This run uses the ASAP7 PDK with modified .lib files. The gates' delay, capacitance and power values were changed, so the results differ from those of the original ASAP7. The other PDK files (.lef, .gds, wire RC) are unchanged.

### config.mk
export PLATFORM = asap7
export DESIGN_NAME = round_ctrl
export DESIGN_NICKNAME = d
export VERILOG_FILES = /design/src/rtl/round_pkg.sv /design/src/rtl/round_timer.sv /design/src/rtl/round_ctrl.sv
export SDC_FILE = /design/constraint.sdc
export NUM_CORES = 1
export LEC_CHECK = 0
export BUFFER_PORTS_ARGS = -buffer_cell BUFx2_ASAP7_75t_R
export CAP_MARGIN = 25
export CORE_MARGIN = 0.75
export CORE_UTILIZATION = 60
export CORNER = TC
export DETAILED_ROUTE_END_ITERATION = 12
export PLACE_DENSITY = 0.92
export SYNTH_ARGS = -nofsm -noshare
export SYNTH_HDL_FRONTEND = slang
export SYNTH_SLANG_ARGS = --single-unit
export TC_NLDM_LIB_FILES = /design/modified/asap7sc7p5t_AO_RVT_TT_nldm_211120.lib /design/modified/asap7sc7p5t_INVBUF_RVT_TT_nldm_220122.lib /design/modified/asap7sc7p5t_OA_RVT_TT_nldm_211120.lib /design/modified/asap7sc7p5t_SIMPLE_RVT_TT_nldm_211120.lib /design/modified/asap7sc7p5t_SEQ_RVT_TT_nldm_220123.lib
### constraint.sdc
# times in ps, capacitances in fF
create_clock -name clk -period 1160 [get_ports clk]
set_clock_uncertainty 15 [all_clocks]
set_input_delay 290 -clock clk [delete_from_list [all_inputs] [get_ports clk]]
set_output_delay 290 -clock clk [all_outputs]
set_load 5 [all_outputs]
### src/rtl/round_pkg.sv
// Shared types and constants for the LED hit game round sequencer.
// State encoding here is exported on state_dbg.
package round_pkg;

   typedef enum logic [2:0] {
      IDLE  = 3'd0,
      REQ   = 3'd1,
      LOAD  = 3'd2,
      ARMED = 3'd3,
      HIT   = 3'd4,
      MISS  = 3'd5,
      GAP   = 3'd6,
      OVER  = 3'd7
   } state_e;

   // Consecutive hits needed for a bonus life
   localparam int BONUS_STREAK = 10;

   // Bits needed to hold the larger of two tick counts
   function automatic int tick_w(input int a, input int b);
      int m;
      m = (a > b) ? a : b;
      return $clog2(m + 1);
   endfunction

   // Counter width for the default window and gap lengths
   localparam int TICK_W = tick_w(1000, 250);

endpackage

### src/rtl/round_timer.sv
// Loadable tick down-counter shared by the hit window and the gap delay.
// expire flags the tick that takes the count from 1 to 0.
module round_timer
   import round_pkg::*;
#(
   parameter int W = TICK_W
) (
   input  logic         clk,
   input  logic         rst,
   input  logic         load,
   input  logic [W-1:0] load_val,
   input  logic         en,
   input  logic         tick,
   output logic         expire
);

   logic [W-1:0] count;

   assign expire = en && tick && (count == W'(1));

   // Load has priority; otherwise count down one step per tick while enabled
   always_ff @(posedge clk or negedge rst) begin
      if (!rst) begin
         count <= '0;
      end else if (load) begin
         count <= load_val;
      end else if (en && tick && (count != '0)) begin
         count <= count - W'(1);
      end
   end

endmodule

### src/rtl/round_ctrl.sv
// Round sequencer for the LED hit game: target fetch, hit window, score, lives.
// Optional BONUS_LIFE_EN: every 10th consecutive hit awards one life (max 7).
module round_ctrl
   import round_pkg::*;
#(
   parameter int NUM_LEDS    = 8,
   parameter int WINDOW_INIT = 1000,
   parameter int WINDOW_MIN  = 200,
   parameter int WINDOW_STEP = 50,
   parameter int GAP_TICKS   = 250,
   parameter int LIVES_INIT  = 3,
   parameter int SCORE_W     = 8
) (
   input  logic                clk,
   input  logic                rst,
   input  logic                start,
   input  logic                tick,
   input  logic [NUM_LEDS-1:0] btn_press,
   input  logic [NUM_LEDS-1:0] led_num,
   output logic                target_req,
   output logic [NUM_LEDS-1:0] led_out,
   output logic [SCORE_W-1:0]  score,
   output logic [2:0]          lives,
   output logic                game_over,
   output logic [2:0]          state_dbg
);

   localparam int TW = tick_w(WINDOW_INIT, GAP_TICKS);

   localparam logic [TW-1:0] WIN_INIT = TW'(WINDOW_INIT);
   localparam logic [TW-1:0] WIN_MIN  = TW'(WINDOW_MIN);
   localparam logic [TW-1:0] WIN_STEP = TW'(WINDOW_STEP);
   localparam logic [TW-1:0] GAP_LEN  = TW'(GAP_TICKS);
   localparam logic [2:0]    LIV_INIT = 3'(LIVES_INIT);

   state_e              state;
   logic [NUM_LEDS-1:0] target;
   logic [TW-1:0]       window;
   logic [TW-1:0]       win_next;
   logic [SCORE_W-1:0]  score_next;

   logic          tmr_load;
   logic [TW-1:0] tmr_val;
   logic          tmr_en;
   logic          expire;

   logic one_hot;
   logic hit;
   logic wrong;

`ifdef BONUS_LIFE_EN
   logic [3:0] streak;
`endif

   assign state_dbg = state;

   // Press judgement and next-value arithmetic
   always_comb begin
      one_hot    = $onehot(led_num);
      hit        = (btn_press == target);
      wrong      = |(btn_press & ~target);
      score_next = (&score) ? score : score + SCORE_W'(1);
      if ({1'b0, window} >= ({1'b0, WIN_MIN} + {1'b0, WIN_STEP})) begin
         win_next = window - WIN_STEP;
      end else begin
         win_next = WIN_MIN;
      end
   end

   // Timer control: window on arming, gap length after a judged round
   always_comb begin
      tmr_load = 1'b0;
      tmr_val  = window;
      tmr_en   = (state == ARMED) || (state == GAP);
      unique case (state)
         LOAD: begin
            tmr_load = one_hot;
            tmr_val  = window;
         end
         HIT, MISS: begin
            tmr_load = 1'b1;
            tmr_val  = GAP_LEN;
         end
         default: begin
            tmr_load = 1'b0;
         end
      endcase
   end

   round_timer #(
      .W (TW)
   ) u_timer (
      .clk      (clk),
      .rst      (rst),
      .load     (tmr_load),
      .load_val (tmr_val),
      .en       (tmr_en),
      .tick     (tick),
      .expire   (expire)
   );

   // Round state machine with registered outputs
   always_ff @(posedge clk or negedge rst) begin
      if (!rst) begin
         state      <= IDLE;
         target_req <= 1'b0;
         led_out    <= '0;
         score      <= '0;
         lives      <= LIV_INIT;
         game_over  <= 1'b0;
         window     <= WIN_INIT;
         target     <= '0;
`ifdef BONUS_LIFE_EN
         streak     <= '0;
`endif
      end else begin
         target_req <= 1'b0;
         unique case (state)
            IDLE: begin
               led_out <= '0;
               if (start) begin
                  state      <= REQ;
                  target_req <= 1'b1;
               end
            end
            REQ: begin
               state <= LOAD;
            end
            LOAD: begin
               target <= led_num;
               if (one_hot) begin
                  state   <= ARMED;
                  led_out <= led_num;
               end else begin
                  state      <= REQ;
                  target_req <= 1'b1;
               end
            end
            ARMED: begin
               if (wrong) begin
                  state   <= MISS;
                  led_out <= '0;
               end else if (hit) begin
                  state   <= HIT;
                  led_out <= '0;
               end else if (expire) begin
                  state   <= MISS;
                  led_out <= '0;
               end
            end
            HIT: begin
               score  <= score_next;
               window <= win_next;
               state  <= GAP;
`ifdef BONUS_LIFE_EN
               if (streak == 4'(BONUS_STREAK - 1)) begin
                  streak <= '0;
                  if (lives != 3'd7) begin
                     lives <= lives + 3'd1;
                  end
               end else begin
                  streak <= streak + 4'd1;
               end
`endif
            end
            MISS: begin
               lives <= lives - 3'd1;
`ifdef BONUS_LIFE_EN
               streak <= '0;
`endif
               if (lives == 3'd1) begin
                  state     <= OVER;
                  game_over <= 1'b1;
                  led_out   <= '1;
               end else begin
                  state <= GAP;
               end
            end
            GAP: begin
               if (expire) begin
                  state      <= REQ;
                  target_req <= 1'b1;
               end
            end
            OVER: begin
               if (start) begin
                  state      <= REQ;
                  target_req <= 1'b1;
                  game_over  <= 1'b0;
                  led_out    <= '0;
                  score      <= '0;
                  lives      <= LIV_INIT;
                  window     <= WIN_INIT;
`ifdef BONUS_LIFE_EN
                  streak     <= '0;
`endif
               end
            end
            default: begin
               state <= IDLE;
            end
         endcase
      end
   end

endmodule

### asap7_excerpts/config.mk
# From asap7/config.mk (excerpt)
# The design's config.mk overrides what is set with ?=.
export DONT_USE_CELLS          = *x1p*_ASAP7* *xp*_ASAP7*
export DONT_USE_CELLS          += SDF* ICG*
export PLACE_DENSITY ?= 0.60
export MIN_ROUTING_LAYER       ?= M2
export MIN_CLK_ROUTING_LAYER   ?= M4
export MAX_ROUTING_LAYER       ?= M7
### asap7_excerpts/tech.lef
# From asap7/lef/asap7_tech_1x_201209.lef (excerpt)
LAYER M2
  TYPE ROUTING ;
  DIRECTION HORIZONTAL ;
  WIDTH 0.018 ;
  PITCH 0.045 0.036 ;
END M2
LAYER M3
  TYPE ROUTING ;
  DIRECTION VERTICAL ;
  PITCH 0.036 ;
  WIDTH 0.018 ;
END M3
LAYER M4
  TYPE ROUTING ;
  DIRECTION HORIZONTAL ;
  PITCH 0.048 ;
  WIDTH 0.024 ;
END M4
LAYER M5
  TYPE ROUTING ;
  DIRECTION VERTICAL ;
  PITCH 0.048 ;
  WIDTH 0.024 ;
END M5
LAYER M6
  TYPE ROUTING ;
  DIRECTION HORIZONTAL ;
  PITCH 0.064 ;
  WIDTH 0.032 ;
END M6
LAYER M7
  TYPE ROUTING ;
  DIRECTION VERTICAL ;
  PITCH 0.064 ;
  WIDTH 0.032 ;
  TYPE ROUTING ;
  DIRECTION VERTICAL ;
END M7
# From asap7/lef/asap7sc7p5t_28_R_1x_220121a.lef (excerpt)
SITE asap7sc7p5t
  CLASS CORE ;
  SIZE 0.054 BY 0.270 ;
END asap7sc7p5t
### asap7_excerpts/setRC.tcl
# From asap7/setRC.tcl (excerpt)
# Resistance in kohm and capacitance in fF, per um of wire. Final timing uses extracted values instead.
set_layer_rc -layer M2 -resistance 4.62311E-02 -capacitance 1.84542E-01
set_layer_rc -layer M3 -resistance 3.63251E-02 -capacitance 1.53955E-01
set_layer_rc -layer M4 -resistance 2.03083E-02 -capacitance 1.89434E-01
set_layer_rc -layer M5 -resistance 1.93005E-02 -capacitance 1.71593E-01
set_layer_rc -layer M6 -resistance 1.18619E-02 -capacitance 1.76146E-01
set_layer_rc -layer M7 -resistance 1.25311E-02 -capacitance 1.47030E-01
set_wire_rc -signal -resistance 3.23151E-02 -capacitance 1.73323E-01
set_wire_rc -clock -resistance 5.13971E-02 -capacitance 1.44549E-01
### asap7_excerpts/modified/cells.lib
/* modified .lib: these are not the original PDK's values */
/* Excerpt of the modified library that the flow read. Cells: for some kinds of gate, the type with
   the most instances after synthesis of run 1. It also covers part of the worst setup path after
   layout of run 1. Delay tables are given for some arcs of that path, cut to the rows and columns
   near its slews and loads. Further tables are examples, with their first few index points only.
   All files have the units and conditions of the first. Other cells, attributes and tables are
   omitted. */
/* /design/modified/asap7sc7p5t_AO_RVT_TT_nldm_211120.lib (modified) */
library (asap7sc7p5t_AO_RVT_TT_nldm_211120) {
  delay_model : table_lookup;
  capacitive_load_unit (1,ff);
  leakage_power_unit : "1pW";
  time_unit : "1ps";
  voltage_unit : "1V";
  input_threshold_pct_fall : 50;
  input_threshold_pct_rise : 50;
  nom_voltage : 0.7;
  output_threshold_pct_fall : 50;
  output_threshold_pct_rise : 50;
  slew_lower_threshold_pct_fall : 10;
  slew_lower_threshold_pct_rise : 10;
  slew_upper_threshold_pct_fall : 90;
  slew_upper_threshold_pct_rise : 90;
  lu_table_template (delay_template_7x7_x1) {
    variable_1 : input_net_transition;
    variable_2 : total_output_net_capacitance;
  }
  power_lut_template (power_template_7x7_x1) {
    variable_1 : input_transition_time;
    variable_2 : total_output_net_capacitance;
  }
  cell (AO21x1_ASAP7_75t_R) {
    area : 0.08748;
    leakage_power () {
      value : 182;
    }
    pin (Y) {
      direction : output;
      function : "(A1 * A2) + (B)";
      timing () {
        related_pin : "A1";
        timing_sense : positive_unate;
        timing_type : combinational;
        cell_rise (delay_template_7x7_x1) {
          index_1 ("5, 10");
          index_2 ("0.72, 1.44");
          values ( \
            "20.8673, 24.9631", \
            "22.2539, 26.3476" \
          );
        }
      }
      internal_power () {
        related_pin : "B";
        when : "(!A1 * !A2)";
        rise_power (power_template_7x7_x1) {
          index_1 ("5, 10, 20");
          index_2 ("0.72, 1.44");
          values ( \
            "0.113201, 0.117741", \
            "0.108541, 0.112825", \
            "0.103976, 0.107587" \
          );
        }
      }
    }
    pin (A1) {
      direction : input;
      capacitance : 0.572706;
    }
    pin (A2) {
      direction : input;
      capacitance : 0.587121;
    }
    pin (B) {
      direction : input;
      capacitance : 0.587859;
    }
  }
}
/* /design/modified/asap7sc7p5t_INVBUF_RVT_TT_nldm_220122.lib (modified) */
library (asap7sc7p5t_INVBUF_RVT_TT_nldm_211120) {
  lu_table_template (delay_template_7x7_x1) {
    variable_1 : input_net_transition;
    variable_2 : total_output_net_capacitance;
  }
  cell (BUFx2_ASAP7_75t_R) {
    area : 0.0729;
    leakage_power () {
      value : 94.1339;
    }
    pin (Y) {
      direction : output;
      function : "A";
      timing () {
        related_pin : "A";
        timing_sense : positive_unate;
        timing_type : combinational;
        cell_fall (delay_template_7x7_x1) {
          index_1 ("80, 160, 320");
          index_2 ("1.44, 2.88, 5.76");
          values ( \
            "63.0325, 68.497, 77.4423", \
            "82.8229, 88.8797, 98.4731", \
            "109.197, 116.23, 126.872" \
          );
        }
      }
    }
    pin (A) {
      direction : input;
      capacitance : 0.59305;
    }
  }
  cell (INVx1_ASAP7_75t_R) {
    area : 0.04374;
    leakage_power () {
      value : 49.1124;
    }
    pin (Y) {
      direction : output;
      function : "!A";
      timing () {
        related_pin : "A";
        timing_sense : negative_unate;
        timing_type : combinational;
        cell_fall (delay_template_7x7_x1) {
          index_1 ("160, 320");
          index_2 ("1.44, 2.88, 5.76");
          values ( \
            "46.2336, 65.6609, 94.3179", \
            "59.9384, 86.7059, 126.286" \
          );
        }
      }
    }
    pin (A) {
      direction : input;
      capacitance : 0.830704;
    }
  }
}
/* /design/modified/asap7sc7p5t_OA_RVT_TT_nldm_211120.lib (modified) */
library (asap7sc7p5t_OA_RVT_TT_nldm_211120) {
  lu_table_template (delay_template_7x7_x1) {
    variable_1 : input_net_transition;
    variable_2 : total_output_net_capacitance;
  }
  cell (OA21x2_ASAP7_75t_R) {
    area : 0.10206;
    leakage_power () {
      value : 145.814;
    }
    pin (Y) {
      direction : output;
      function : "(A1 * B) + (A2 * B)";
      timing () {
        related_pin : "A1";
        timing_sense : positive_unate;
        timing_type : combinational;
        cell_rise (delay_template_7x7_x1) {
          index_1 ("5, 10, 20");
          index_2 ("1.44, 2.88");
          values ( \
            "20.4039, 23.9713", \
            "21.8751, 25.4401", \
            "25.0772, 28.5881" \
          );
        }
      }
    }
    pin (A1) {
      direction : input;
      capacitance : 0.515856;
    }
    pin (A2) {
      direction : input;
      capacitance : 0.543949;
    }
    pin (B) {
      direction : input;
      capacitance : 0.532568;
    }
  }
}
/* /design/modified/asap7sc7p5t_SIMPLE_RVT_TT_nldm_211120.lib (modified) */
library (asap7sc7p5t_SIMPLE_RVT_TT_nldm_211120) {
  lu_table_template (delay_template_7x7_x1) {
    variable_1 : input_net_transition;
    variable_2 : total_output_net_capacitance;
  }
  power_lut_template (power_template_7x7_x1) {
    variable_1 : input_transition_time;
    variable_2 : total_output_net_capacitance;
  }
  cell (AND3x1_ASAP7_75t_R) {
    area : 0.08748;
    leakage_power () {
      value : 83.6308;
    }
    pin (Y) {
      direction : output;
      function : "(A * B * C)";
      timing () {
        related_pin : "A";
        timing_sense : positive_unate;
        timing_type : combinational;
        cell_rise (delay_template_7x7_x1) {
          index_1 ("5, 10");
          index_2 ("0.72, 1.44, 2.88");
          values ( \
            "40.74, 47.7752, 59.8068", \
            "43.1501, 50.2734, 62.1668" \
          );
        }
      }
    }
    pin (A) {
      direction : input;
      capacitance : 0.719501;
    }
    pin (B) {
      direction : input;
      capacitance : 0.674678;
    }
    pin (C) {
      direction : input;
      capacitance : 0.673794;
    }
  }
  cell (NAND2x1_ASAP7_75t_R) {
    area : 0.08748;
    leakage_power () {
      value : 91.2355;
    }
    pin (Y) {
      direction : output;
      function : "(!A) + (!B)";
      timing () {
        related_pin : "A";
        timing_sense : negative_unate;
        timing_type : combinational;
        cell_rise (delay_template_7x7_x1) {
          index_1 ("5, 10");
          index_2 ("0.72, 1.44, 2.88");
          values ( \
            "12.0374, 15.4759, 22.1824", \
            "14.0273, 17.5786, 24.2628" \
          );
        }
      }
    }
    pin (A) {
      direction : input;
      capacitance : 0.940674;
    }
    pin (B) {
      direction : input;
      capacitance : 0.940814;
    }
  }
  cell (NOR2x1_ASAP7_75t_R) {
    area : 0.08748;
    leakage_power () {
      value : 96.0135;
    }
    pin (Y) {
      direction : output;
      function : "(!A * !B)";
      timing () {
        related_pin : "A";
        timing_sense : negative_unate;
        timing_type : combinational;
        cell_rise (delay_template_7x7_x1) {
          index_1 ("5, 10, 20");
          index_2 ("0.72, 1.44, 2.88");
          values ( \
            "9.78094, 12.7377, 18.5626", \
            "11.3655, 14.3456, 20.2008", \
            "13.8814, 17.1975, 23.0841" \
          );
        }
      }
    }
    pin (A) {
      direction : input;
      capacitance : 1.44196;
    }
    pin (B) {
      direction : input;
      capacitance : 1.46474;
    }
  }
  cell (OR3x1_ASAP7_75t_R) {
    area : 0.08748;
    leakage_power () {
      value : 87.92;
    }
    pin (Y) {
      direction : output;
      function : "(A) + (B) + (C)";
      timing () {
        related_pin : "A";
        timing_sense : positive_unate;
        timing_type : combinational;
        cell_rise (delay_template_7x7_x1) {
          index_1 ("5, 10, 20");
          index_2 ("0.72, 1.44, 2.88");
          values ( \
            "13.7038, 16.8559, 22.8461", \
            "15.4298, 18.5759, 24.5756", \
            "18.3911, 21.5448, 27.5511" \
          );
        }
      }
    }
    pin (A) {
      direction : input;
      capacitance : 0.556018;
    }
    pin (B) {
      direction : input;
      capacitance : 0.519878;
    }
    pin (C) {
      direction : input;
      capacitance : 0.520147;
    }
  }
  cell (TIEHIx1_ASAP7_75t_R) {
    area : 0.04374;
    leakage_power () {
      value : 1.34155;
    }
    pin (H) {
      direction : output;
      function : "1";
    }
  }
  cell (XNOR2x2_ASAP7_75t_R) {
    area : 0.16038;
    leakage_power () {
      value : 293.306;
    }
    pin (Y) {
      direction : output;
      function : "(A * B) + (!A * !B)";
      timing () {
        related_pin : "A";
        timing_sense : positive_unate;
        timing_type : combinational;
        when : "B";
        cell_rise (delay_template_7x7_x1) {
          index_1 ("5, 10, 20");
          index_2 ("1.44, 2.88");
          values ( \
            "27.0364, 31.5991", \
            "28.4619, 33.024", \
            "31.2375, 35.7845" \
          );
        }
      }
      internal_power () {
        related_pin : "B";
        when : "!A";
        rise_power (power_template_7x7_x1) {
          index_1 ("5, 10");
          index_2 ("1.44, 2.88");
          values ( \
            "0.548454, 0.557232", \
            "0.54402, 0.552434" \
          );
        }
      }
    }
    pin (A) {
      direction : input;
      capacitance : 1.22555;
    }
    pin (B) {
      direction : input;
      capacitance : 1.18484;
    }
  }
}
/* /design/modified/asap7sc7p5t_SEQ_RVT_TT_nldm_220123.lib (modified) */
library (asap7sc7p5t_SEQ_RVT_TT_nldm_220123) {
  lu_table_template (delay_template_7x7) {
    variable_1 : input_net_transition;
    variable_2 : total_output_net_capacitance;
  }
  power_lut_template (passive_power_template_7x1) {
    variable_1 : input_transition_time;
  }
  cell (DFFASRHQNx1_ASAP7_75t_R) {
    area : 0.37908;
    leakage_power () {
      value : 268.356;
    }
    pin (QN) {
      direction : output;
      function : "IQN";
      timing () {
        related_pin : "CLK";
        timing_sense : non_unate;
        timing_type : rising_edge;
        cell_rise (delay_template_7x7) {
          index_1 ("20, 40, 80");
          index_2 ("11.52, 23.04");
          values ( \
            "118.261, 168.234", \
            "124.315, 174.459", \
            "132.947, 183.059" \
          );
        }
      }
    }
    pin (CLK) {
      direction : input;
      capacitance : 0.472157;
      internal_power () {
        when : "(!D * !RESETN * !SETN * !QN)";
        rise_power (passive_power_template_7x1) {
          index_1 ("5, 10, 20");
          values ( \
            "0.210941, 0.208645, 0.20479" \
          );
        }
      }
    }
    pin (D) {
      direction : input;
      capacitance : 0.572913;
    }
    pin (RESETN) {
      direction : input;
      capacitance : 0.754586;
    }
    pin (SETN) {
      direction : input;
      capacitance : 1.10104;
    }
    ff (IQN,IQNN) {
      clear : "!SETN";
      clocked_on : "CLK";
      next_state : "!D";
      preset : "!RESETN";
    }
  }
}
Results with the modified .lib:
-- Yosys cells after proc, flatten, opt, wreduce, memory -nomap -nowiden
Index checks and enable logic that the tools add are counted.
- flip-flop bits (word level): 52
- input bits: 20
- output and inout bits: 24
- logic and storage cells: 94
- add/sub/neg operators: 11
- order comparisons: 1
- equality and inequality tests: 18
- muxes and demuxes: 33
- bitwise operators: 2
- reduce and logical (&&, ||, !) cells: 20
- operators with widths (operator ; number):
    8-bit 2-to-1 mux ; 7
    10-bit 2-to-1 mux ; 5
    8-bit case mux with 5 select lines ; 1
    3-bit case mux with 7 select lines ; 1
    10-bit case mux with 2 select lines ; 1
    3-bit 2-to-1 mux ; 6
    8-bit case mux with 2 select lines ; 1
    3-bit == test (second input constant) ; 4
    10-bit by 1-bit == test with 1-bit output (second input constant) ; 1
    10-bit by 8-bit greater-or-equal comparator with 1-bit output (second input constant) ; 1
    2-bit != test (second input constant) ; 5
    10-bit nonzero test ; 1
    10-bit by 1-bit subtractor with 10-bit output (second input constant) ; 1
    10-bit by 6-bit subtractor with 10-bit output (second input constant) ; 1
    3-bit AND reduction ; 3
    1-bit by 1-bit adder with 2-bit output ; 4
    8-bit by 1-bit adder with 8-bit output (second input constant) ; 1
    8-bit AND ; 1
    8-bit == test ; 1
    8-bit NOT ; 1
    8-bit AND reduction ; 1
    8-bit OR reduction ; 1
    2-bit by 2-bit adder with 3-bit output ; 2
    3-bit by 1-bit == test with 1-bit output (second input constant) ; 2
    other kinds (19) ; 32

-- Logic depth before layout (Yosys ltp)
Gate-level depths: netlist of run 1.
- depth after elaboration: 8
- gate-level depth with buffers: 9
- mapped depth without buffers: 7

-- Modules after synthesis
Synthesis of run 1 repeated with hierarchy kept, for this count alone.
- cells, all modules: 331
- area, all modules: 47.064 um^2
- by module, submodules not included (module ; instances ; cells each ; area each (um^2) ; sequential area each (um^2)):
    round_ctrl ; 1 ; 261 ; 36.814 ; 15.542
    round_timer ; 1 ; 70 ; 10.250 ; 3.791

-- Least setup slack after synthesis of run 1
OpenSTA, ideal clock, no wires.
- path type: input port to flip-flop
- from: input port led_num[0]
- to: register u_timer.count[7]
- setup time: 9.3 ps
- arrival time: 617.2 ps
- data required time: 1135.7 ps
- path slack: 518.5 ps
- stages: 8
- path buffers: 1
- cell sequence: XOR2x2 XNOR2x2 OR3x1 AO221x1 OR3x1 BUFx3 AND2x2 OR3x1
- cells in the longest elaborated chain, start to end: 6
- elaborated cells on any way between the ends: 7
- classes of those cells: add/sub: 3; eq/ne: 1; mux: 2; reduce/logical: 1
- RTL lines (what ; line ; text):
    from (decl) ; round_ctrl.sv:19 ; input logic [NUM_LEDS-1:0] led_num,
    1-bit by 1-bit adder with 2-bit output (not written as such) * ; round_ctrl.sv:59 ; one_hot = $onehot(led_num);
    2-bit by 2-bit adder with 3-bit output (not written as such) * ; round_ctrl.sv:59 ;
    3-bit by 3-bit adder with 4-bit output (not written as such) * ; round_ctrl.sv:59 ;
    4-bit by 1-bit == test with 1-bit output * ; round_ctrl.sv:59 ;
    1-bit case mux with 2 select lines * ; round_ctrl.sv:75 ; unique case (state)
    10-bit 2-to-1 mux or 2-bit nonzero test (tied branches) ; n/a ;
    to (signal assigned) ; round_timer.sv:26 ; count <= load_val;
    to (signal assigned) ; round_timer.sv:28 ; count <= count - W'(1);
    to (decl) ; round_timer.sv:17 ; logic [W-1:0] count;
Mark *: on every way between the ends. The rest lies on a longest branch, timed or not.
A chain may end at the register's enable or synchronous reset.

-- Worst setup path after layout of run 1
- from: register state[1], in the netlist state_dbg[1]
- to: output port state_dbg[1]
- RTL lines (what ; line ; text):
    from (decl) ; round_ctrl.sv:36 ; state_e state;
    from (signal assigned) ; round_ctrl.sv:105 ; state <= IDLE;
    from (signal assigned) ; round_ctrl.sv:122 ; state <= REQ;
    from (signal assigned) ; round_ctrl.sv:127 ; state <= LOAD;
    to (decl) ; round_ctrl.sv:25 ; output logic [2:0] state_dbg
No word-level cell between the ends.

-- The excerpt's cells in the synthesized netlist of run 1
- instances and area (cell ; number ; total area (um^2)):
    DFFASRHQNx1 ; 51 ; 19.333
    AO21x1 ; 42 ; 3.674
    INVx1 ; 34 ; 1.487
    NOR2x1 ; 20 ; 1.750
    AND3x1 ; 19 ; 1.662
    OR3x1 ; 19 ; 1.662
    OA21x2 ; 17 ; 1.735
    NAND2x1 ; 13 ; 1.137
    BUFx2 ; 12 ; 0.875
    XNOR2x2 ; 11 ; 1.764
    TIEHIx1 ; 1 ; 0.044
    other types (24) ; 95 ; 11.372
    total ; 334 ; 46.496

-- Slew, load and delay along the final worst setup path of run 1
Extracted parasitics: loads include the wires, and delays are computed at the effective capacitance, not at the whole load.
- path type: flip-flop to output port
- launch clock arrival: 98.1 ps
- arc by arc (cell ; pins ; edges ; input wire delay (ps) ; input transition (ps) ; fanout ; load capacitance (fF) ; arc delay (ps)):
    DFFASRHQNx1 ; CLK -> QN ; rise -> rise ; 0.0 ; 71.7 ; 23 ; 21.37 ; 173.0
    INVx1 ; A -> Y ; rise -> fall ; 2.3 ; 223.2 ; 7 ; 5.15 ; 99.7
    BUFx2 ; A -> Y ; fall -> fall ; 0.2 ; 124.9 ; 1 ; 5.14 ; 87.0
- arrival time: 460.7 ps
- data required time: 855.0 ps
- path slack: 394.3 ps

Results with the modified .lib:
==> results of run 1 <==
## flip-flops by register name, summed over array words and instances, names as in the netlist
name           flops
game_over          1
target_req         1
state_dbg          3
lives              3
score              8
u_timer.count     10
led_out            8
window             9
target             8
## report_power, final
group          switching (W)  internal [W]
clock              0.0000167     0.0000123
sequential         0.0000324     0.0000633
combinational      0.0000872     0.0000822
## worst min-delay path by stage
stage | slack, ps | from | cells past startpoint | end
floorplan | 51 | window[2] | 1 | u_timer.count[2]
global placement | 55 | window[2] | 1 | u_timer.count[2]
detailed placement | 56 | window[2] | 1 | u_timer.count[2]
CTS | 48 | window[9] | 1 | u_timer.count[9]
global route | 49 | window[9] | 1 | u_timer.count[9]
finish | 46 | window[9] | 1 | u_timer.count[9]
## cells by family (layout without fill, tap and decap cells)
| group | Yosys count | count (layout) | share of synthesized area |
|---|---|---|---|
| other | 1 | 51 | 0.000941 |
| buffers and inverters | 50 | 87 | 0.0577 |
| flip-flops | 51 | 51 | 0.416 |
| AO/OA/AOI/OAI | 103 | 103 | 0.243 |
| XOR/XNOR | 15 | 15 | 0.0521 |
| AND/OR/NAND/NOR | 114 | 114 | 0.231 |
## per-layer routing
metal	track usage	up-vias	wire, um
M4	0.0243	38	91
M7	0	-	0
M3	0.206	243	444
M2	0.242	1884	303
M6	0	0	0
M1	-	1297	-
M5	0.0258	0	25
## worst max-delay path: cells and delay by family (launching register included)
family / cells / cell delay [ps]
buffers and inverters: 2 / 187
flip-flops: 1 / 173
## cell type report
| type | count | area share |
|---|---|---|
| clock buffers | 8 | 0.0182 |
| inverters | 35 | 0.0288 |
| multi-input cells | 232 | 0.456 |
| flip-flops and latches | 51 | 0.361 |
| well taps | 64 | 0.0348 |
| tie cells | 51 | 0.0416 |
| repair buffers | 44 | 0.0601 |
## cell usage after synthesis, types with 2 or more instances
cell type	number
OA22x2	4
XOR2x2	3
AOI211x1	2
AND4x1	7
BUFx3	3
AND2x2	10
AND3x1	19
DFFASRHQNx1	51
BUFx2	12
NOR3x1	3
OR2x2	5
AO221x1	4
XNOR2x2	11
AND4x2	3
OR3x1	19
AND5x1	2
INVx1	34
AO21x1	42
OA21x2	17
NOR2x1	20
AO22x1	6
AOI21x1	7
OA211x2	7
OR4x1	11
OAI21x1	9
OA31x2	2
NAND2x1	13
## through the flow
stage | utilization | power, W | setup WS, ps | hold WS (ps)
2_1_floorplan | - | 0.000241 | 518 | 51.1
3_3_place_gp | 0.696 | 0.000262 | 462 | 54.6
3_5_place_dp | 0.696 | 0.000265 | 456 | 56.0
4_1_cts | 0.709 | 0.000293 | 396 | 47.6
5_1_grt | 0.709 | 0.000305 | 371 | 48.9
6_report | 0.709 | 0.000294 | 394 | 45.6
==> impl_metrics.py, run 1 <==
metrics = {
    "worst_setup_path": {
        "timing.critical_path.slowest_cell_delay_ps": 173,
        "critical_path_source_type": "flip-flop",
        "crit_path_capture_type": "output port",
        "crit_arrival_ps": 461,
        "crit_start": "state_dbg[1]",
        "worstReg2RegEnd": "u_timer.count[1]",
        "critical-path-slowest-cell": "DFFASRHQNx1",
        "timing.reg2reg.setup_slack_ps": 527,
        "worstRegToRegCells": 5,
        "crit_path_cell_trace": "INVx1 -> BUFx2",
        "path_class": "reg2out",
        "r2r-start": "state_dbg[1]",
        "worst_path_max_fanout": 23,
        "worstPathRequired_ps": 855,
        "worst_setup_path_endpoint": "state_dbg[1]",
    },
    "floorplanning": {
        "io_pins": 44,
        "starting_density": 0.615,
        "core.rowCount": 32,
        "die_area_um2": 106,
        "core-area_um2": 75.6,
        "fp.dieH_um": 10.3,
        "width_of_the_die_um": 10.3,
    },
    "clocking": {
        "clkLatencyLatePin_ps": 100,
        "number_of_buffers_added_for_setup_after_cts": 0,
        "htreeDepth": 2,
        "cts-hold-fix-buffers": 0,
        "post_cts_resize_count": 0,
        "cts_tree": "built",
        "clk_transition_reported_paths_ps": 72,
        "clk_path_buf_depth": 2,
        "numClockSinks": 51,
        "root_driver": "BUFx2",
        "cts_buffers": 5,
    },
    "sta": {
        "rsz0062_at_grt": "false",
        "final-hold-violation-count": 0,
        "max_clock_freq_mhz": 1310,
        "number_of_failing_setup_endpoints_in_the_final_timing_report": 0,
        "relSlewSlack": 0.191,
        "worstMarginPinSlew_ps": 259,
        "tns_ps": 0,
        "final_max_slew_viol_count": 0,
        "finalWorstPathRequiredPeriod_ps": 766,
        "post-route-period-util": 0.660,
    },
    "route": {
        "drt_first_pass_iters": 4,
        "vias_per_cell": 7.14,
        "drt_wl_total_um": 864,
        "ant_nets": 0,
        "dr_total_vias": 3462,
        "drt_iter0_drc": 87,
        "drcViolationCount": 0,
        "per_cell_routed_wire_length_um": 1.78,
    },
    "cells_and_area": {
        "layout-area-overhead-vs-synth_pct": 15.3,
        "nets": 440,
        "layout.filler_cells": 391,
        "postLayoutCellArea_um2": 53.6,
        "drive_above_1_share": 0.280,
        "register_area_um2": 19.3,
        "most_frequent_cells_in_the_layout": "DFFASRHQNx1 (51), TIEHIx1 (51), BUFx2 (48)",
        "finalNonFillerCells": 485,
        "multiInputGateArea_um2": 24.4,
        "antenna-diode-count": 0,
    },
    "yosys": {
        "distinct_cells_synth": 35,
        "postSynth.asyncResetShare": 1.00,
        "synth_ff_type": "DFFASRHQNx1",
        "netlist.area_leader.share": 0.416,
        "postSynthAreaPerCell_um2": 0.139,
        "synth.area.top_cells": "DFFASRHQNx1 (42%), AO21x1 (7.9%), XNOR2x2 (3.8%)",
        "yosysWarnings": 1,
        "synth.cell_area_um2": 46.5,
        "synth_seq_cells": 51,
        "netlist.top_cell.by_area": "DFFASRHQNx1",
        "yosysSeqAreaShare": 0.416,
        "postSynthCellCount": 334,
    },
    "grt": {
        "leftover_overflow_at_the_end_of_global_routing": 0,
        "grt_util_all_layers": 0.102,
        "maximum_number_of_pins_on_one_net_before_global_route_repair": 33,
        "grt_pass1_vias": 3151,
        "grt_first_pass_wirelength_mm": 1.45,
    },
    "power_and_ir_drop": {
        "leakage_nw": 35.7,
        "worst_case_vdd_ir_drop_v": 0.00127,
        "power.density_cell_area_nw_per_um2": 5490,
    },
    "placed_design": {
        "dp_cells": 477,
        "placed_area_um2": 52.6,
        "routabilityCongestion": 0.523,
        "buffer_ports.inserted": 43,
        "post-dp-hpwl_um": 642,
    },
    "run_status": {
        "status": "complete, no violations",
    },
    "worst_hold_path": {
        "class_of_the_tightest_hold_or_removal_check": "reg2reg",
    },
    "flow_run": {
        "timing.max_cap.violations": 0,
    },
}
Power figures use the tool's default switching activity.
==> run 2, diff against run 1 <==
Settings changed: ABC_AREA from default to 1, CORE_UTILIZATION 60 to 59, PLACE_DENSITY 0.92 to 0.91.
Clock period 1160 ps to 730 ps, I/O delays scaled along.
Results with the modified .lib:
==> impl_metrics.py, run 2 <==
metrics = {
    "run_status": {
        "status": "complete, no violations",
    },
    "clocking": {
        "post_cts_resize_count": 0,
        "numClockSinks": 51,
        "htreeDepth": 2,
        "cts_buffers": 5,
        "cts_tree": "built",
        "root_driver": "BUFx2",
        "clk_path_buf_depth": 2,
        "clkLatencyLatePin_ps": 104,
        "clk_transition_reported_paths_ps": 80,
        "number_of_buffers_added_for_setup_after_cts": 0,
        "cts-hold-fix-buffers": 0,
    },
    "worst_setup_path": {
        "timing.reg2reg.setup_slack_ps": 198,
        "critPathBufInv": 2,
        "cp_delay_by_family_top": "compound AO/OA/AOI/OAI gates",
        "critical_path_source_type": "flip-flop",
        "worstPathRequired_ps": 793,
        "crit_arrival_ps": 595,
        "path_class": "reg2reg",
        "critical-path-slowest-cell": "DFFASRHQNx1",
        "crit_path_cell_trace": "INVx6 -> AND3x1 -> INVx1 -> OAI21x1 -> NOR2x2 -> AOI21x1",
        "crit_path_capture_type": "flip-flop",
        "timing.critical_path.slowest_cell_delay_ps": 119,
        "worst_path_max_fanout": 13,
    },
    "yosys": {
        "netlist.top_cell.by_area": "DFFASRHQNx1",
        "postSynthAreaPerCell_um2": 0.134,
        "postSynth.asyncResetShare": 1.00,
        "synth_ff_type": "DFFASRHQNx1",
        "postSynthCellCount": 380,
        "synth.cell_area_um2": 51.1,
        "yosysSeqAreaShare": 0.379,
        "synth_seq_cells": 51,
        "distinct_cells_synth": 39,
        "yosys-top-cells-count": "OAI21x1 (52), DFFASRHQNx1 (51), INVx1 (51)",
        "yosys.cell_count.top_type": "OAI21x1",
        "netlist.area_leader.share": 0.379,
        "yosysWarnings": 1,
        "synth.area.top_cells": "DFFASRHQNx1 (38%), OAI21x1 (12%), NOR2x1 (7.5%)",
    },
    "route": {
        "drt_iter0_drc": 118,
        "route.m3.wl_um": 464,
        "highest_layer_used_for_signal_routing": "M5",
        "per_cell_routed_wire_length_um": 1.70,
        "wl_m4_um": 102,
        "drt_wl_total_um": 924,
        "route.layer.m2.wl_um": 338,
        "vias_per_cell": 6.81,
        "ant_nets": 0,
        "dr_total_vias": 3693,
        "drcViolationCount": 0,
        "drt_first_pass_iters": 2,
    },
    "power_and_ir_drop": {
        "worst_case_vdd_ir_drop_v": 0.00239,
        "leakage_nw": 37.7,
        "power.density_cell_area_nw_per_um2": 8410,
        "totalPowerFinal_w": 0.000489,
    },
    "sta": {
        "final-hold-violation-count": 0,
        "finalWorstPathRequiredPeriod_ps": 532,
        "post-route-worst-setup-slack_ps": 198,
        "final_max_slew_viol_count": 0,
        "rsz0062_at_grt": "false",
        "max_clock_freq_mhz": 1880,
        "relSlewSlack": 0.412,
        "number_of_failing_setup_endpoints_in_the_final_timing_report": 0,
        "tns_ps": 0,
        "post-route-period-util": 0.729,
        "worstMarginPinSlew_ps": 188,
    },
    "flow_run": {
        "timing.max_cap.violations": 0,
    },
    "placed_design": {
        "post-dp-hpwl_um": 736,
        "routabilityCongestion": 0.575,
        "buffer_ports.inserted": 43,
        "dpl_worst_slack_ps": 124,
    },
    "grt": {
        "maximum_number_of_pins_on_one_net_before_global_route_repair": 27,
        "grt_pass1_vias": 3438,
        "leftover_overflow_at_the_end_of_global_routing": 0,
        "grt_first_pass_wirelength_mm": 1.53,
        "grt_util_all_layers": 0.103,
    },
    "floorplanning": {
        "io_pins": 44,
        "core.rowCount": 34,
        "die_area_um2": 117,
        "width_of_the_die_um": 10.8,
        "fp.dieH_um": 10.8,
        "starting_density": 0.599,
        "core-area_um2": 85.3,
    },
    "worst_hold_path": {
        "class_of_the_tightest_hold_or_removal_check": "reg2reg",
    },
    "cells_and_area": {
        "registers.top_by_ff_count": "u_timer.count",
        "layout-area-overhead-vs-synth_pct": 13.8,
        "nets": 493,
        "layout_commonest_cell": "OAI21x1",
        "largest_registers": "u_timer.count x10, window x9",
        "most_frequent_cells_in_the_layout": "OAI21x1 (52), INVx1 (51), DFFASRHQNx1 (51), TIEHIx1 (51), BUFx2 (47)",
        "drive_above_1_share": 0.234,
        "antenna-diode-count": 0,
        "largest_register_ff_count": 10,
    },
}
run 2: changes by cell type after synthesis, sizes merged, moves of 6 or more:
cell	change
AND3	-13
AO21	-21
OAI22	+8
INV	+26
OR4	-7
XNOR2	-10
BUF	-6
OA211	-7
NAND2	+18
NOR2	+26
AND4	-10
OAI21	+43
run 2: cell type report:
type                    instances  area [um2]
multi-input cells             258        27.5
well taps                      68        1.98
clock buffers                   6       0.539
fillers                       449        27.1
tie cells                      51        2.23
repair buffers                 45        3.32
inverters                      61        3.09
clock inverters                 2       0.146
flip-flops and latches         51        19.3
run 2: logic make-up (layout without fill, tap and decap cells):
group / count (synthesis) / count (layout) / share of synthesized area
buffers and inverters: 70 / 114 / 0.0828
XOR/XNOR: 10 / 10 / 0.0314
AO/OA/AOI/OAI: 121 / 121 / 0.268
AND/OR/NAND/NOR: 127 / 127 / 0.238
other: 1 / 51 / 0.000856
flip-flops: 51 / 51 / 0.379
run 2: power by group:
group / switching [W] / internal, W / leakage [nW] / total (W)
Combinational: 0.000185 / 0.000121 / 29.1 / 0.000306
Clock: 0.0000287 / 0.0000105 / 0.547 / 0.0000392
Sequential: 0.0000446 / 0.0000986 / 8.12 / 0.000143
run 2: worst paths after layout:
kind                                   start                to  depth (start not counted)
worst max-delay path            state_dbg[1]  u_timer.count[5]                          6
worst min-delay path               game_over         game_over                          1
worst max register to register  state_dbg[1]  u_timer.count[5]                          6
worst min register to register     game_over         game_over                          1
max in group asynchronous                rst        led_out[4]                          2
min in group asynchronous                rst          score[6]                          1
run 2: stage by stage:
step | std cells | utilization | hold slack, ps | instance area, um2
6_report | 542 | 0.682 | 46.4 | 58.1
5_1_grt | 542 | 0.682 | 50.0 | 58.1
4_1_cts | 542 | 0.682 | 46.6 | 58.1
3_5_place_dp | 534 | 0.674 | 47.9 | 57.4
3_3_place_gp | 534 | 0.674 | 48.0 | 57.4
2_1_floorplan | 430 | - | 45.7 | 53.3
run 2: worst register-to-register path, stage by stage (launching register included):
cell,delay (ps)
DFFASRHQNx1,119
INVx6,42
AND3x1,72
INVx1,88
OAI21x1,109
NOR2x2,40
AOI21x1,23
run 2: per-layer routing:
metal  GRT usage  vias up
M7             0        -
M6             0        0
M5        0.0171        0
M4        0.0228       27
M3         0.206      237
M2         0.257     2037
M1             -     1392
==> run 3, diff against run 2 <==
Settings changed: ABC_AREA 1 to 0, CORE_UTILIZATION 59 to 53, PLACE_DENSITY 0.91 to 0.87.
Clock period 730 ps to 488 ps, I/O delays scaled along.
Results with the modified .lib:
==> impl_metrics.py, run 3 (synthesis gave the netlist of run 1 again) <==
metrics = {
    "run_status": {
        "status": "complete, no violations",
    },
    "floorplanning": {
        "die_area_um2": 118,
        "core-area_um2": 85.8,
        "core.rowCount": 34,
        "starting_density": 0.542,
        "width_of_the_die_um": 10.9,
        "io_pins": 44,
        "fp.dieH_um": 10.9,
    },
    "worst_setup_path": {
        "crit_arrival_ps": 544,
        "worst_path_max_fanout": 6,
        "path_class": "reg2reg",
        "crit_path_cell_trace": "AND4x2 -> AND3x4 -> AOI21x1 -> AND3x2 -> AND2x2 -> XNOR2x1 -> AO221x2",
        "timing.reg2reg.setup_slack_ps": 17,
        "r2r-start": "u_timer.count[3]",
        "critical-path-slowest-cell": "DFFASRHQNx1",
        "crit_start": "u_timer.count[3]",
        "worstPathRequired_ps": 561,
        "critical_path_source_type": "flip-flop",
        "crit_path_capture_type": "flip-flop",
        "worstRegToRegCells": 7,
        "timing.critical_path.slowest_cell_delay_ps": 97,
    },
    "clocking": {
        "cts_tree": "built",
        "post_cts_resize_count": 0,
        "numClockSinks": 51,
        "root_driver": "BUFx2",
        "clk_path_buf_depth": 2,
        "htreeDepth": 2,
        "cts_buffers": 5,
        "clk_transition_reported_paths_ps": 75,
        "clkLatencyLatePin_ps": 99,
    },
    "power_and_ir_drop": {
        "power.density_cell_area_nw_per_um2": 12700,
        "leakage_nw": 37.5,
        "worst_case_vdd_ir_drop_v": 0.00302,
    },
    "route": {
        "drt_first_pass_iters": 4,
        "per_cell_routed_wire_length_um": 1.77,
        "ant_nets": 0,
        "drt_iter0_drc": 126,
        "dr_total_vias": 3594,
        "vias_per_cell": 7.07,
        "drt_wl_total_um": 901,
        "drcViolationCount": 0,
    },
    "grt": {
        "leftover_overflow_at_the_end_of_global_routing": 0,
        "grt_util_all_layers": 0.0946,
        "grt_first_pass_wirelength_mm": 1.50,
        "grt_pass1_vias": 3348,
        "maximum_number_of_pins_on_one_net_before_global_route_repair": 42,
    },
    "placed_design": {
        "dp_cells": 499,
        "routabilityCongestion": 0.556,
        "post-dp-hpwl_um": 686,
        "buffer_ports.inserted": 43,
    },
    "cells_and_area": {
        "antenna-diode-count": 0,
        "layout.filler_cells": 450,
        "layout-area-overhead-vs-synth_pct": 19.0,
        "largest_registers": "u_timer.count x10, window x9",
        "most_frequent_cells_in_the_layout": "DFFASRHQNx1 (51), TIEHIx1 (51), BUFx2 (49)",
        "registers.top_by_ff_count": "u_timer.count",
        "largest_register_ff_count": 10,
        "finalNonFillerCells": 508,
        "drive_above_1_share": 0.311,
        "nets": 459,
        "fin_util": 0.645,
    },
    "worst_hold_path": {
        "class_of_the_tightest_hold_or_removal_check": "reg2reg",
        "timing.hold.worst_path_depth": 1,
        "min-delay-start": "window[2]",
    },
    "sta": {
        "rsz0062_at_grt": "false",
        "worstMarginPinSlew_ps": 216,
        "post-route-period-util": 0.966,
        "finalWorstPathRequiredPeriod_ps": 471,
        "relSlewSlack": 0.325,
        "final-hold-violation-count": 0,
        "final_max_slew_viol_count": 0,
        "max_clock_freq_mhz": 2120,
        "number_of_failing_setup_endpoints_in_the_final_timing_report": 0,
    },
    "flow_run": {
        "timing.max_cap.violations": 0,
    },
}
-- run 3: worst paths after layout --
kind                                    endpoint
worst min register to register  u_timer.count[2]
max in group asynchronous           state_dbg[2]
worst max-delay path            u_timer.count[3]
worst max register to register  u_timer.count[3]
worst min-delay path            u_timer.count[2]
min in group asynchronous               score[3]
-- run 3: per-stage QoR --
stage | hold WS, ps | setup WS (ps) | area (um2) | TNS [ps] | power (W)
3_5_place_dp | 55.4 | -20.1 | 54.5 | -187 | 0.000642
3_3_place_gp | 55.1 | -12.6 | 54.5 | -133 | 0.000634
5_1_grt | 36.8 | 3.26 | 55.3 | 0 | 0.000728
2_1_floorplan | 51.1 | 9.73 | 48.7 | 0 | 0.000572
6_report | 41.7 | 16.5 | 55.3 | 0 | 0.000701
4_1_cts | 42.3 | 17.8 | 55.3 | 0 | 0.000701
-- run 3: area by class of cell --
class | instances | area, um2 | area share
multi-input combinational | 232 | 24.4 | 0.442
sequential | 51 | 19.3 | 0.349
timing repair buffer | 63 | 5.07 | 0.0917
tie | 51 | 2.23 | 0.0403
tap | 68 | 1.98 | 0.0358
inverter | 35 | 1.55 | 0.0279
clock buffer | 8 | 0.714 | 0.0129
-- run 3: layer usage --
| layer | GRT usage | routed length (um) | vias up |
|---|---|---|---|
| M2 | 0.221 | 327 | 1954 |
| M4 | 0.0224 | 90 | 38 |
| M3 | 0.194 | 458 | 267 |
| M5 | 0.0223 | 25 | 0 |
| M6 | 0 | 0 | 0 |
| M1 | - | - | 1335 |
| M7 | 0 | 0 | - |
-- run 3: worst max-delay path, delay by kind of cell, from the launching register on --
family / cells / cell delay [ps]
AOI/OAI and AO/OA: 2 / 68
xor gates and xnor gates: 1 / 29
DFF: 1 / 97
and+or+nand+nor: 4 / 249
-- run 3: repair_timing --
item / in CTS / in global routing
endpoints found under the setup margin: 1 / 0
hold buffers: 0 / 0
setup buffers: 1 / 0
-- run 3: report_power, final --
part	total (W)	leakage (nW)	internal (W)	switching [W]
logic	0.000436	28.7	0.000206	0.000230
registers	0.000208	8.25	0.000150	0.0000576
clock network	0.0000571	0.541	0.0000185	0.0000386
total	0.000701	37.5	0.000375	0.000326
